### src/rtl/au_addsub_v.sv
// au_addsub_v: registered two's-complement adder/subtractor with carry/borrow-in
// and signed-overflow flag. ARCH selects the carry network (0 ripple, 1 4-bit
// carry-lookahead, 2 Sklansky prefix, 3 Kogge-Stone prefix, other = ripple);
// all networks produce identical s and v.
module au_addsub_v #(
  parameter int WIDTH = 8,
  parameter int ARCH  = 0
) (
  input  logic             clk,
  input  logic             rst_n,
  input  logic [WIDTH-1:0] a,
  input  logic [WIDTH-1:0] b,
  input  logic             ci,
  input  logic             add_sub,
  output logic [WIDTH-1:0] s,
  output logic             v
);

  logic [WIDTH-1:0] op2;
  logic [WIDTH-1:0] g;
  logic [WIDTH-1:0] p;
  logic [WIDTH-1:0] sum;
  logic             cin;
  // c[i] is the carry into bit i; c[WIDTH] is the carry out of the MSB
  logic [WIDTH:0]   c;

  // Subtraction is a + ~b + 1; the borrow-in flips the injected carry
  assign op2 = b ^ {WIDTH{add_sub}};
  assign cin = ci ^ add_sub;
  assign g   = a & op2;
  assign p   = a ^ op2;

  generate
    if (ARCH == 1) begin : g_cla
      localparam int NG = (WIDTH + 3) / 4;
      logic [NG*4-1:0] gx;
      logic [NG*4-1:0] px;

      // Pad the top group with g = p = 0 so unused lanes stay at a known 0
      always_comb begin
        gx = '0;
        px = '0;
        gx[WIDTH-1:0] = g;
        px[WIDTH-1:0] = p;
      end

      // Lookahead inside each 4-bit group, group carries chained between groups
      always_comb begin
        logic       cg;
        logic       gg;
        logic       pg;
        logic [3:0] g4;
        logic [3:0] p4;
        logic [4:1] cl;
        int         base;
        c    = '0;
        c[0] = cin;
        cg   = cin;
        for (int k = 0; k < NG; k++) begin
          base  = 4 * k;
          g4    = gx[base +: 4];
          p4    = px[base +: 4];
          cl[1] = g4[0] | (p4[0] & cg);
          cl[2] = g4[1] | (p4[1] & g4[0]) | (p4[1] & p4[0] & cg);
          cl[3] = g4[2] | (p4[2] & g4[1]) | (p4[2] & p4[1] & g4[0])
                | (p4[2] & p4[1] & p4[0] & cg);
          gg    = g4[3] | (p4[3] & g4[2]) | (p4[3] & p4[2] & g4[1])
                | (p4[3] & p4[2] & p4[1] & g4[0]);
          pg    = &p4;
          cl[4] = gg | (pg & cg);
          for (int j = 1; j <= 4; j++) begin
            if (base + j <= WIDTH) c[base + j] = cl[j];
          end
          cg = cl[4];
        end
      end
    end else if (ARCH == 2 || ARCH == 3) begin : g_pfx
      // Nodes beyond WIDTH-1 would only ever hold g = p = 0 and never feed a
      // lower index, so the tree is simply truncated at WIDTH
      localparam int LOG = $clog2(WIDTH);
      localparam bit SKL = (ARCH == 2);

      for (genvar l = 0; l <= LOG; l++) begin : stg
        logic [WIDTH-1:0] gg;
        logic [WIDTH-1:0] pp;
        if (l == 0) begin : leaf
          assign gg = g;
          assign pp = p;
        end else begin : lvl
          for (genvar i = 0; i < WIDTH; i++) begin : node
            localparam int D   = 1 << (l - 1);
            localparam bit ACT = SKL ? (((i >> (l - 1)) & 1) == 1) : (i >= D);
            if (ACT) begin : op
              // Sklansky: combine with top of lower half-block; KS: with i-D
              localparam int J = SKL ? (((i >> (l - 1)) << (l - 1)) - 1) : (i - D);
              assign gg[i] = stg[l-1].gg[i] | (stg[l-1].pp[i] & stg[l-1].gg[J]);
              assign pp[i] = stg[l-1].pp[i] & stg[l-1].pp[J];
            end else begin : pass
              assign gg[i] = stg[l-1].gg[i];
              assign pp[i] = stg[l-1].pp[i];
            end
          end
        end
      end

      assign c[0] = cin;
      for (genvar i = 0; i < WIDTH; i++) begin : co
        assign c[i+1] = stg[LOG].gg[i] | (stg[LOG].pp[i] & cin);
      end
    end else begin : g_rca
      // Plain ripple chain
      always_comb begin
        c[0] = cin;
        for (int i = 0; i < WIDTH; i++) begin
          c[i+1] = g[i] | (p[i] & c[i]);
        end
      end
    end
  endgenerate

  assign sum = p ^ c[WIDTH-1:0];

  // Output stage: one-cycle latency, cleared asynchronously by reset
  always_ff @(posedge clk or negedge rst_n) begin
    if (!rst_n) begin
      s <= '0;
      v <= 1'b0;
    end else begin
      s <= sum;
      v <= c[WIDTH] ^ c[WIDTH-1];
    end
  end

endmodule

### config.mk
export PLATFORM = asap7
export DESIGN_NAME = au_addsub_v
export DESIGN_NICKNAME = d
export VERILOG_FILES = /design/src/rtl/au_addsub_v.sv
export SDC_FILE = /design/constraint.sdc
export NUM_CORES = 1
export LEC_CHECK = 0
export ABC_AREA = 1
export BUFFER_PORTS_ARGS = -buffer_cell BUFx2_ASAP7_75t_R
export CAP_MARGIN = 10
export CORE_MARGIN = 1
export CORE_UTILIZATION = 51
export CORNER = TC
export CTS_BUF_LIST = BUFx8_ASAP7_75t_R BUFx16f_ASAP7_75t_R
export CTS_CLUSTER_SIZE = 24
export DETAILED_ROUTE_END_ITERATION = 6
export GPL_TIMING_DRIVEN = 0
export PLACE_DENSITY = 0.84
export SLEW_MARGIN = 10
export SYNTH_ARGS = -nofsm -noshare
export SYNTH_HDL_FRONTEND = slang
export SYNTH_SLANG_ARGS = --single-unit
### constraint.sdc
# times in ps, capacitances in fF
create_clock -name clk -period 1130 [get_ports clk]
set_input_delay 56.5 -clock clk [delete_from_list [all_inputs] [get_ports clk]]
set_output_delay 56.5 -clock clk [all_outputs]
set_load 0.5 [all_outputs]
==> run_results.csv, run 1 <==
group,metric,value,unit
synthesis,syn_inst,62,
floorplanning,die_w,6.18,um
setup_path,crit_path_max_incr_delay,51,ps
synthesis,yosys.cell_types.count,14,
power,sw_frac_of_total,0.270,
setup_path,crit_path_top_delay_cell,"FAx1",
power,p_int,28.2,uW
floorplanning,io_pins,29,
power,power_frac_comb,0.349,
synthesis,yosysWarnings,1,
finish,fin_nets,130,
timing,fin_crit,453,ps
timing,rsz0062_at_grt,"false",
synthesis,synth-xor-area-share,0.182,
finish,diodes,0,
global_route,grt_pass1_vias,615,
setup_path,arrival,476,ps
clock_tree,cts_hold_repair.buffers,0,
global_route,grt.overflow.total,0,
placed_design,port_buffers,28,
clock_tree,clockBufferDepth,2,
power,sequentialPowerShare,0.328,
setup_path,startpoint_type,"input pin",
timing,drv_slew,0,
timing,worst-slew-pin-transition,92.6,ps
routing,via_per_inst,4.04,
timing,finalSetupTns,0,ps
floorplanning,dieHeight,6.18,um
run_status,run_status,"finished, final reports clean",
power,pwr-share-clk,0.323,
floorplanning,core_area,16.6,um^2
synthesis,synth_top_cell_by_area,"DFFASRHQNx1",
routing,drt-wirelength-per-cell,0.871,um
floorplanning,fp-row-count,15,
power,finalPower,38.6,uW
setup_path,crit_type,"in -> reg",
finish,layout_common_cells,"28 x BUFx2, 24 x INVx1, 9 x DFFASRHQNx1, 9 x TIEHIx1",
clock_tree,cts-buffers-inserted,3,
min_path,hp-class,"in -> async",
finish,fin_area,12.7,um^2
setup_path,cp-end-kind,"flop",
placed_design,dpl.cell_count,128,
setup_path,cp.required,1153,ps
setup_path,path_common_cell,"FAx1",
power,peakVddDrop,0.000987,V
finish,drive_gt1_frac,0.422,
synthesis,synth-seq-cells,9,
timing,finalHoldViolCount,0,
clock_tree,cts.sinks,9,
placed_design,hpwl,117,um
setup_path,cp_max_fo,10,
routing,first_iter_violations,5,
clock_tree,h-tree-depth,1,
floorplanning,start_util,0.535,
timing,period_share,0.400,
floorplanning,die_area,38.1,um^2
power,p_switching,10.4,uW
synthesis,syn_area,8.89,um^2
clock_tree,cts_root_buffer,"BUFx8",
job,cap_violations,0,
finish,instances_no_fill,132,
timing,finalSetupViolCount,0,
power,p_leak,7.54,nW
placed_design,place_area,12.2,um^2
routing,remaining_drc_errors,0,
clock_tree,cts_resized,0,
placed_design,gp_congestion,0.491,
global_route,grt_pass1_wl,217,um
setup_path,crit_family,"adder cells",
synthesis,syn_avg_cell_area,0.143,um^2
synthesis,synth_comb_area_leader,"XOR/XNOR gates",
synthesis,synth_top_area_frac,0.384,
clock_tree,clk_pin_slew,11,ps
setup_path,path_cells,"BUFx2 > BUFx6f > XOR2x2 > FAx1 > INVx1 > FAx1 > INVx1 > FAx1 > INVx1 > FAx1 > INVx1 > FAx1 > INVx1 > FAx1 > FAx1 > INVx1 > NAND3x1 > NAND2x2",
power,powerDensity,3030,nW/um^2
finish,mostFrequentLayoutCell,"BUFx2",
timing,fmax,2210,MHz
synthesis,synth_area_leaders,"DFFASRHQNx1 38%, FAx1 16%, XOR2x2 13%, INVx1 11%, OAI21x1 3.9%",
synthesis,ys_seq_area_frac,0.384,
routing,drt-total-wl,115,um
synthesis,synth_fa_ha_area_frac,0.161,
clock_tree,post_cts.repair.setup_buffers,0,
global_route,gr-usage-all-layers,0.0466,
synthesis,synth_compound_area_frac,0.0393,
timing,slew_headroom,0.711,
finish,fillers,90,
routing,vias,533,
routing,first_pass_iters,4,
global_route,grt_max_degree,11,
setup_path,cp_num_buf_inv,8,
clock_tree,tritoncts,"built",
finish,syn_to_final_growth,43.1,%
routing,ant_nets,0,
synthesis,yosys.area_share.simple,0.100,
[power by group through the flow]
stage | Combinational, mW | Sequential, mW | Clock (mW)
6_report | 0.0135 | 0.0127 | 0.0125
5_1_grt | 0.0144 | 0.0127 | 0.0128
4_1_cts | 0.0137 | 0.0127 | 0.0125
3_5_place_dp | 0.0137 | 0.0128 | 0
3_3_place_gp | 0.0134 | 0.0128 | 0
2_1_floorplan | 0.00863 | 0.0128 | 0
[flip-flops by register name, summed over array words and instances, names as in the netlist]
register and count:
s 8, v 1
[worst paths after layout]
| check | from | endpoint | slack, ps | depth (start not counted) |
|---|---|---|---|---|
| worst max-delay path | add_sub | s[7]$_DFF_PN0_ | 677 | 18 |
| min in group clk | a[3] | s[3]$_DFF_PN0_ | 45 | 3 |
| worst min-delay path | rst_n | s[0]$_DFF_PN0_ | 13 | 1 |
| max in group asynchronous | rst_n | v$_DFF_PN0_ | 1107 | 1 |
[per-stage QoR]
step	worst slack (ps)	utilization	hold WS, ps
floorplan	672	-	35.3
global placement	633	0.732	56.6
detailed placement	626	0.732	56.8
CTS	673	0.766	13.2
global route	654	0.766	12.9
finish	677	0.766	12.7
[layout make-up]
type,count,area (um^2),share of cell area
Sequential cell,9,3.41,0.268
Tie cell,9,0.394,0.0309
Timing Repair Buffer,28,2.04,0.160
Multi-Input combinational cell,28,4.29,0.337
Clock buffer,3,0.525,0.0412
Clock inverter,1,0.0437,0.00344
Inverter,23,1.01,0.0790
Tap cell,30,0.875,0.0687
Buffer,1,0.146,0.0115
[cell families (layout without fill, tap and decap cells)]
group / count (synthesis) / count (layout)
xor+xnor: 10 / 10
other cells: 1 / 9
flops: 9 / 9
fa+ha+maj: 7 / 7
buf+inv: 24 / 56
compound gates: 3 / 3
simple gates: 8 / 8
[synth_stat cells (all sizes together)]
cell type,number
BUF,1
OAI21,3
INV,23
XNOR2,2
NOR2,3
DFFASRHQN,9
XOR2,8
AND2,1
FA,7
NAND3,1
NAND2,3
TIEHI,1
[metal layers]
metal / track usage / up-vias / wire, um
M1: - / 220 / -
M3: 0.0963 / 31 / 61
M2: 0.0746 / 271 / 28
M6: 0 / 0 / 0
M7: 0 / - / 0
M4: 0.0234 / 11 / 17
M5: 0.0360 / 0 / 8
No activity file was read; power rests on OpenSTA's default activity.
==> run 2: changes to the inputs <==
--- a/config.mk
+++ b/config.mk
@@ -5,17 +5,17 @@
 export SDC_FILE = /design/constraint.sdc
 export NUM_CORES = 1
 export LEC_CHECK = 0
-export ABC_AREA = 1
+export ABC_AREA = 0
 export BUFFER_PORTS_ARGS = -buffer_cell BUFx2_ASAP7_75t_R
 export CAP_MARGIN = 10
 export CORE_MARGIN = 1
-export CORE_UTILIZATION = 51
+export CORE_UTILIZATION = 46
 export CORNER = TC
 export CTS_BUF_LIST = BUFx8_ASAP7_75t_R BUFx16f_ASAP7_75t_R
 export CTS_CLUSTER_SIZE = 24
 export DETAILED_ROUTE_END_ITERATION = 6
 export GPL_TIMING_DRIVEN = 0
-export PLACE_DENSITY = 0.84
+export PLACE_DENSITY = 0.78
 export SLEW_MARGIN = 10
 export SYNTH_ARGS = -nofsm -noshare
 export SYNTH_HDL_FRONTEND = slang
==> constraint.sdc (replaced) <==
# times in ps, capacitances in fF
create_clock -name clk -period 440 [get_ports clk]
set_input_delay 22 -clock clk [delete_from_list [all_inputs] [get_ports clk]]
set_output_delay 22 -clock clk [all_outputs]
set_load 0.5 [all_outputs]
==> run_results.csv, run 2 <==
group,metric,value,unit
finish,fin_area,12.1,um^2
synthesis,syn_avg_cell_area,0.151,um^2
placed_design,port_buffers,27,
finish,diodes,0,
job,cap_violations,0,
synthesis,ys_async_sr_fraction,1.00,
synthesis,yosysWarnings,1,
floorplanning,die_area,38.6,um^2
synthesis,synth_area_leaders,"DFFASRHQNx1 42%, FAx1 18%, XOR2x2 14%, INVx1 12%, XNOR2x2 5.9%",
finish,largest_register_ffs,8,
routing,via_per_inst,3.79,
floorplanning,die_w,6.21,um
placed_design,hpwl,107,um
setup_path,arrival,403,ps
finish,top_register,"s",
timing,slew_headroom,0.829,
floorplanning,start_util,0.485,
synthesis,synth_compound_area_frac,0,
clock_tree,cts.sinks,9,
synthesis,synth_flop_cell,"DFFASRHQNx1",
floorplanning,fp-row-count,15,
routing,route.m4.wl,15,um
synthesis,syn_inst,54,
finish,syn_to_final_growth,47.9,%
power,powerDensity,8190,nW/um^2
routing,vias,474,
synthesis,synth-seq-cells,9,
timing,rsz0062_at_grt,"false",
synthesis,synth_top_cell_by_area,"DFFASRHQNx1",
clock_tree,clk_pin_slew,10,ps
routing,routedLengthm2,23,um
timing,worst-slew-pin-transition,54.9,ps
setup_path,cp_max_fo,9,
timing,period_share,0.861,
synthesis,ys_seq_area_frac,0.418,
finish,layout_common_cells,"29 x BUFx2, 23 x INVx1, 9 x DFFASRHQNx1, 9 x TIEHIx1",
setup_path,cp.required,464,ps
timing,fin_crit,379,ps
routing,first_iter_violations,13,
global_route,grt_max_degree,10,
min_path,hp-class,"in -> reg",
global_route,gr-usage-all-layers,0.0434,
floorplanning,io_pins,29,
routing,first_pass_iters,2,
synthesis,synth_fa_ha_area_frac,0.175,
synthesis,synth-xor-area-share,0.218,
global_route,grt_pass1_vias,543,
floorplanning,dieHeight,6.21,um
synthesis,synth_top_area_frac,0.418,
routing,dr_wl_m3,49,um
timing,finalHoldViolCount,0,
timing,finalSetupTns,0,ps
finish,top_regs,"s x8, v x1",
synthesis,syn_area,8.17,um^2
placed_design,place_area,11.4,um^2
setup_path,cp-end-kind,"flop",
routing,remaining_drc_errors,0,
timing,fmax,2640,MHz
routing,ant_nets,0,
power,p_leak,7.09,nW
synthesis,synth_common_cells,"22 x INVx1, 9 x DFFASRHQNx1, 7 x FAx1, 7 x XOR2x2, 3 x XNOR2x2",
clock_tree,cts_resized,0,
synthesis,yosysMostFrequentCell,"INVx1",
clock_tree,cts-buffers-inserted,3,
global_route,grt.overflow.total,0,
placed_design,gp_congestion,0.467,
finish,mostFrequentLayoutCell,"BUFx2",
clock_tree,clockBufferDepth,2,
synthesis,yosys.area_share.simple,0.0482,
finish,fin_nets,123,
clock_tree,tritoncts,"built",
setup_path,crit_type,"in -> reg",
timing,finalSetupViolCount,0,
power,peakVddDrop,0.00223,V
routing,drt-wirelength-per-cell,0.864,um
floorplanning,core_area,16.8,um^2
finish,drive_gt1_frac,0.463,
setup_path,startpoint_type,"input pin",
synthesis,synth_comb_area_leader,"XOR/XNOR gates",
routing,drt-total-wl,108,um
global_route,grt_pass1_wl,197,um
clock_tree,cts_root_buffer,"BUFx8",
timing,drv_slew,0,
synthesis,yosys.cell_types.count,11,
clock_tree,h-tree-depth,1,
run_status,run_status,"finished, final reports clean",
-- run 2: changes by cell type in the layout (fill, tap and decap cells not counted), sizes merged --
| cell | delta |
|---|---|
| INV | -1 |
| BUF | +1 |
| OR3 | +1 |
| NOR2 | -3 |
| XNOR2 | +1 |
| OAI21 | -3 |
| AND2 | -1 |
| NAND2 | -2 |
-- run 2: cells by family after synthesis --
kind of cell	Yosys count
buf+inv	23
xor+xnor	11
fa+ha+maj	7
simple gates	3
flops	9
other cells	1
-- run 2: worst paths after layout --
check	startpoint	end	slack (ps)	cells past startpoint
max in group asynchronous	rst_n	s[7]$_DFF_PN0_	419	3
min in group asynchronous	rst_n	s[0]$_DFF_PN0_	10	3
worst min-delay path	a[4]	s[4]$_DFF_PN0_	10	3
worst max-delay path	add_sub	s[7]$_DFF_PN0_	61	16
-- run 2: power breakdown --
part | internal [mW] | switching, mW | leakage, nW
sequential | 0.0315 | 0.00182 | 1.60
combinational | 0.0188 | 0.0149 | 4.74
clock | 0.0234 | 0.00850 | 0.742
-- run 2: cell type report --
class / count / area [um^2]
multi-input combinational: 21 / 3.60
sequential: 9 / 3.41
timing repair buffer: 29 / 2.11
inverter: 22 / 0.962
buffer: 1 / 0.146
tap: 30 / 0.875
clock inverter: 1 / 0.0437
fill: 105 / 4.77
clock buffer: 3 / 0.525
tie: 9 / 0.394
-- run 2: critical path: stages --
cell and delay [ps]:
BUFx6f 19, XOR2x2 31, FAx1 23, INVx1 17, FAx1 23, INVx1 17, FAx1 22, INVx1 17
FAx1 22, INVx1 17, FAx1 22, INVx1 17, FAx1 34, FAx1 36, XNOR2x2 33, XNOR2x2 28
-- run 2: routing by layer --
metal | GRT usage | part of all wire | up-vias
M2 | 0.0579 | 0.21 | 222
M4 | 0.0234 | 0.14 | 18
M7 | 0 | 0 | -
M3 | 0.0841 | 0.45 | 38
M1 | - | - | 196
M5 | 0.0516 | 0.18 | 0
M6 | 0 | 0 | 0
-- run 2: per-stage QoR --
step	util	total power [mW]	hold WS (ps)	setup slack, ps	cells
2_1_floorplan	-	0.0548	0.837	29.5	62
3_3_place_gp	0.674	0.0669	22.1	21.7	119
3_5_place_dp	0.674	0.0676	22.5	15.0	119
4_1_cts	0.717	0.0996	9.85	56.7	125
5_1_grt	0.717	0.103	11.6	38.9	125
6_report	0.717	0.0988	9.90	61.4	125
-- run 2: what timing repair did --
action	in CTS	in global routing
setup buffers	0	0
hold endpoints to repair	9	0
hold buffers	2	0
setup endpoints to repair	0	0
==> run 3: changes to the inputs <==
--- a/config.mk
+++ b/config.mk
@@ -9,9 +9,9 @@
 export BUFFER_PORTS_ARGS = -buffer_cell BUFx2_ASAP7_75t_R
 export CAP_MARGIN = 10
 export CORE_MARGIN = 1
-export CORE_UTILIZATION = 46
+export CORE_UTILIZATION = 44
 export CORNER = TC
-export CTS_BUF_LIST = BUFx8_ASAP7_75t_R BUFx16f_ASAP7_75t_R
+export CTS_BUF_LIST = BUFx8_ASAP7_75t_R
 export CTS_CLUSTER_SIZE = 24
 export DETAILED_ROUTE_END_ITERATION = 6
 export GPL_TIMING_DRIVEN = 0
==> constraint.sdc (replaced) <==
# times in ps, capacitances in fF
create_clock -name clk -period 330 [get_ports clk]
set_input_delay 16.5 -clock clk [delete_from_list [all_inputs] [get_ports clk]]
set_output_delay 16.5 -clock clk [all_outputs]
set_load 2 [all_outputs]
==> run_results.csv, run 3 (same netlist as run 2, synthesis figures left out) <==
group,metric,value,unit
clock_tree,h-tree-depth,1,
timing,worst_slack,-27.8,ps
power,p_leak,7.67,nW
power,finalPower,138,uW
finish,top_regs,"s x8, v x1",
setup_path,crit_path_max_incr_delay,33,ps
clock_tree,clk_pin_slew,10,ps
routing,first_iter_violations,23,
routing,drt-wirelength-per-cell,0.858,um
timing,finalSetupViolCount,2,
job,cap_violations,0,
clock_tree,cts-buffers-inserted,3,
finish,drive_gt1_frac,0.474,
finish,multi_input_comb_area,3.60,um^2
placed_design,port_buffers,27,
clock_tree,tritoncts,"built",
global_route,grt_max_degree,10,
finish,fillers,96,
finish,seq_area,3.41,um^2
global_route,gr-usage-all-layers,0.0409,
finish,fin_util,0.721,
placed_design,preCtsSetupSlack,-78.0,ps
timing,holdWs,3.35,ps
finish,syn_to_final_growth,52.5,%
routing,via_per_inst,3.65,
clock_tree,cts.sinks,9,
setup_path,path_common_cell,"FAx1",
power,peakVddDrop,0.00446,V
timing,rsz0062_at_grt,"true",
routing,vias,463,
finish,fin_nets,125,
clock_tree,clockBufferDepth,2,
timing,period_share,1.08,
finish,mostFrequentLayoutCell,"BUFx2",
run_status,violations,"negative setup slack",
timing,finalHoldViolCount,0,
finish,top_register,"s",
timing,fin_crit,358,ps
finish,largest_register_ffs,8,
setup_path,crit_type,"in -> reg",
setup_path,cp-end-kind,"flop",
run_status,run_status,"finished, violations left",
routing,first_pass_iters,2,
global_route,grt_pass1_vias,554,
routing,ant_nets,0,
timing,worst-slew-pin-transition,51.4,ps
floorplanning,die_w,6.31,um
floorplanning,core_area,17.3,um^2
global_route,grt.overflow.total,0,
setup_path,startpoint_type,"input pin",
min_path,hp-class,"in -> reg",
floorplanning,fp-row-count,15,
power,powerDensity,11100,nW/um^2
placed_design,gp_congestion,0.457,
routing,remaining_drc_errors,0,
routing,drt-total-wl,109,um
setup_path,arrival,382,ps
setup_path,cp_max_fo,4,
floorplanning,io_pins,29,
finish,layout_common_cells,"27 x BUFx2, 23 x INVx1, 9 x DFFASRHQNx1, 9 x TIEHIx1",
global_route,grt_pass1_wl,210,um
timing,drv_slew,0,
placed_design,place_area,11.5,um^2
finish,fin_area,12.5,um^2
setup_path,crit_path_top_delay_cell,"XNOR2x2",
floorplanning,dieHeight,6.31,um
finish,diodes,0,
placed_design,hpwl,106,um
floorplanning,start_util,0.473,
floorplanning,die_area,39.8,um^2
setup_path,cp.required,354,ps
timing,fmax,2790,MHz
clock_tree,cts_root_buffer,"BUFx8",
setup_path,path_cells,"BUFx12f > XOR2x2 > FAx1 > INVx1 > FAx1 > INVx1 > FAx1 > INVx1 > FAx1 > INVx1 > FAx1 > INVx1 > FAx1 > FAx1 > XNOR2x2 > XNOR2x2",
timing,slew_headroom,0.839,
==> run 3: changes by cell type in the layout (fill, tap and decap cells not counted) <==
cell | previous run | this run
BUFx2 | 29 | 27
BUFx12f | 0 | 1
BUFx3 | 0 | 3
==> run 3: per-stage QoR <==
| step | TNS [ps] | cells |
|---|---|---|
| floorplan | -154 | 62 |
| global placement | -189 | 119 |
| detailed placement | -216 | 119 |
| CTS | -57.1 | 127 |
| global route | -95.4 | 127 |
| finish | -50.0 | 127 |
==> run 3: worst paths after layout <==
kind,from,endpoint,depth (start not counted)
max in group asynchronous,rst_n,s[0]$_DFF_PN0_,3
worst max-delay path,add_sub,s[7]$_DFF_PN0_,16
worst min-delay path,a[6],s[6]$_DFF_PN0_,3
min in group asynchronous,rst_n,v$_DFF_PN0_,3
==> run 3: repair_timing <==
item | CTS | global route
setup buffers | 2 | 0
hold buffers | 2 | 0
hold endpoints to repair | 9 | 0
setup endpoints to repair | 3 | 3
pin swaps | 3 | 2
gates resized for setup | 4 | 0
==> run 3: critical path, delay by kind of cell <==
family | cells | cell delay (ps)
adders and majority gates | 7 | 176
buffers and inverters | 6 | 99
xor gates and xnor gates | 3 | 89
==> run 3: where the power goes <==
part / switching [mW] / leakage, nW / internal (mW)
combinational: 0.0252 / 5.32 / 0.0264
sequential: 0.00233 / 1.60 / 0.0420
clock: 0.0109 / 0.742 / 0.0312
total: 0.0384 / 7.67 / 0.0995
==> run 3: final cells by class <==
class	count	area share
multi-input combinational	21	0.289
clock buffer	3	0.0422
timing repair buffer	31	0.191
tie	9	0.0316
clock inverter	1	0.00351
sequential	9	0.274
tap	30	0.0703
buffer	1	0.0211
inverter	22	0.0773
==> run 3: layer usage <==
| metal | wire (um) | track usage |
|---|---|---|
| M7 | 0 | 0 |
| M6 | 0 | 0 |
| M5 | 18 | 0.0443 |
| M4 | 8 | 0.0134 |
| M3 | 52 | 0.0782 |
| M2 | 29 | 0.0681 |
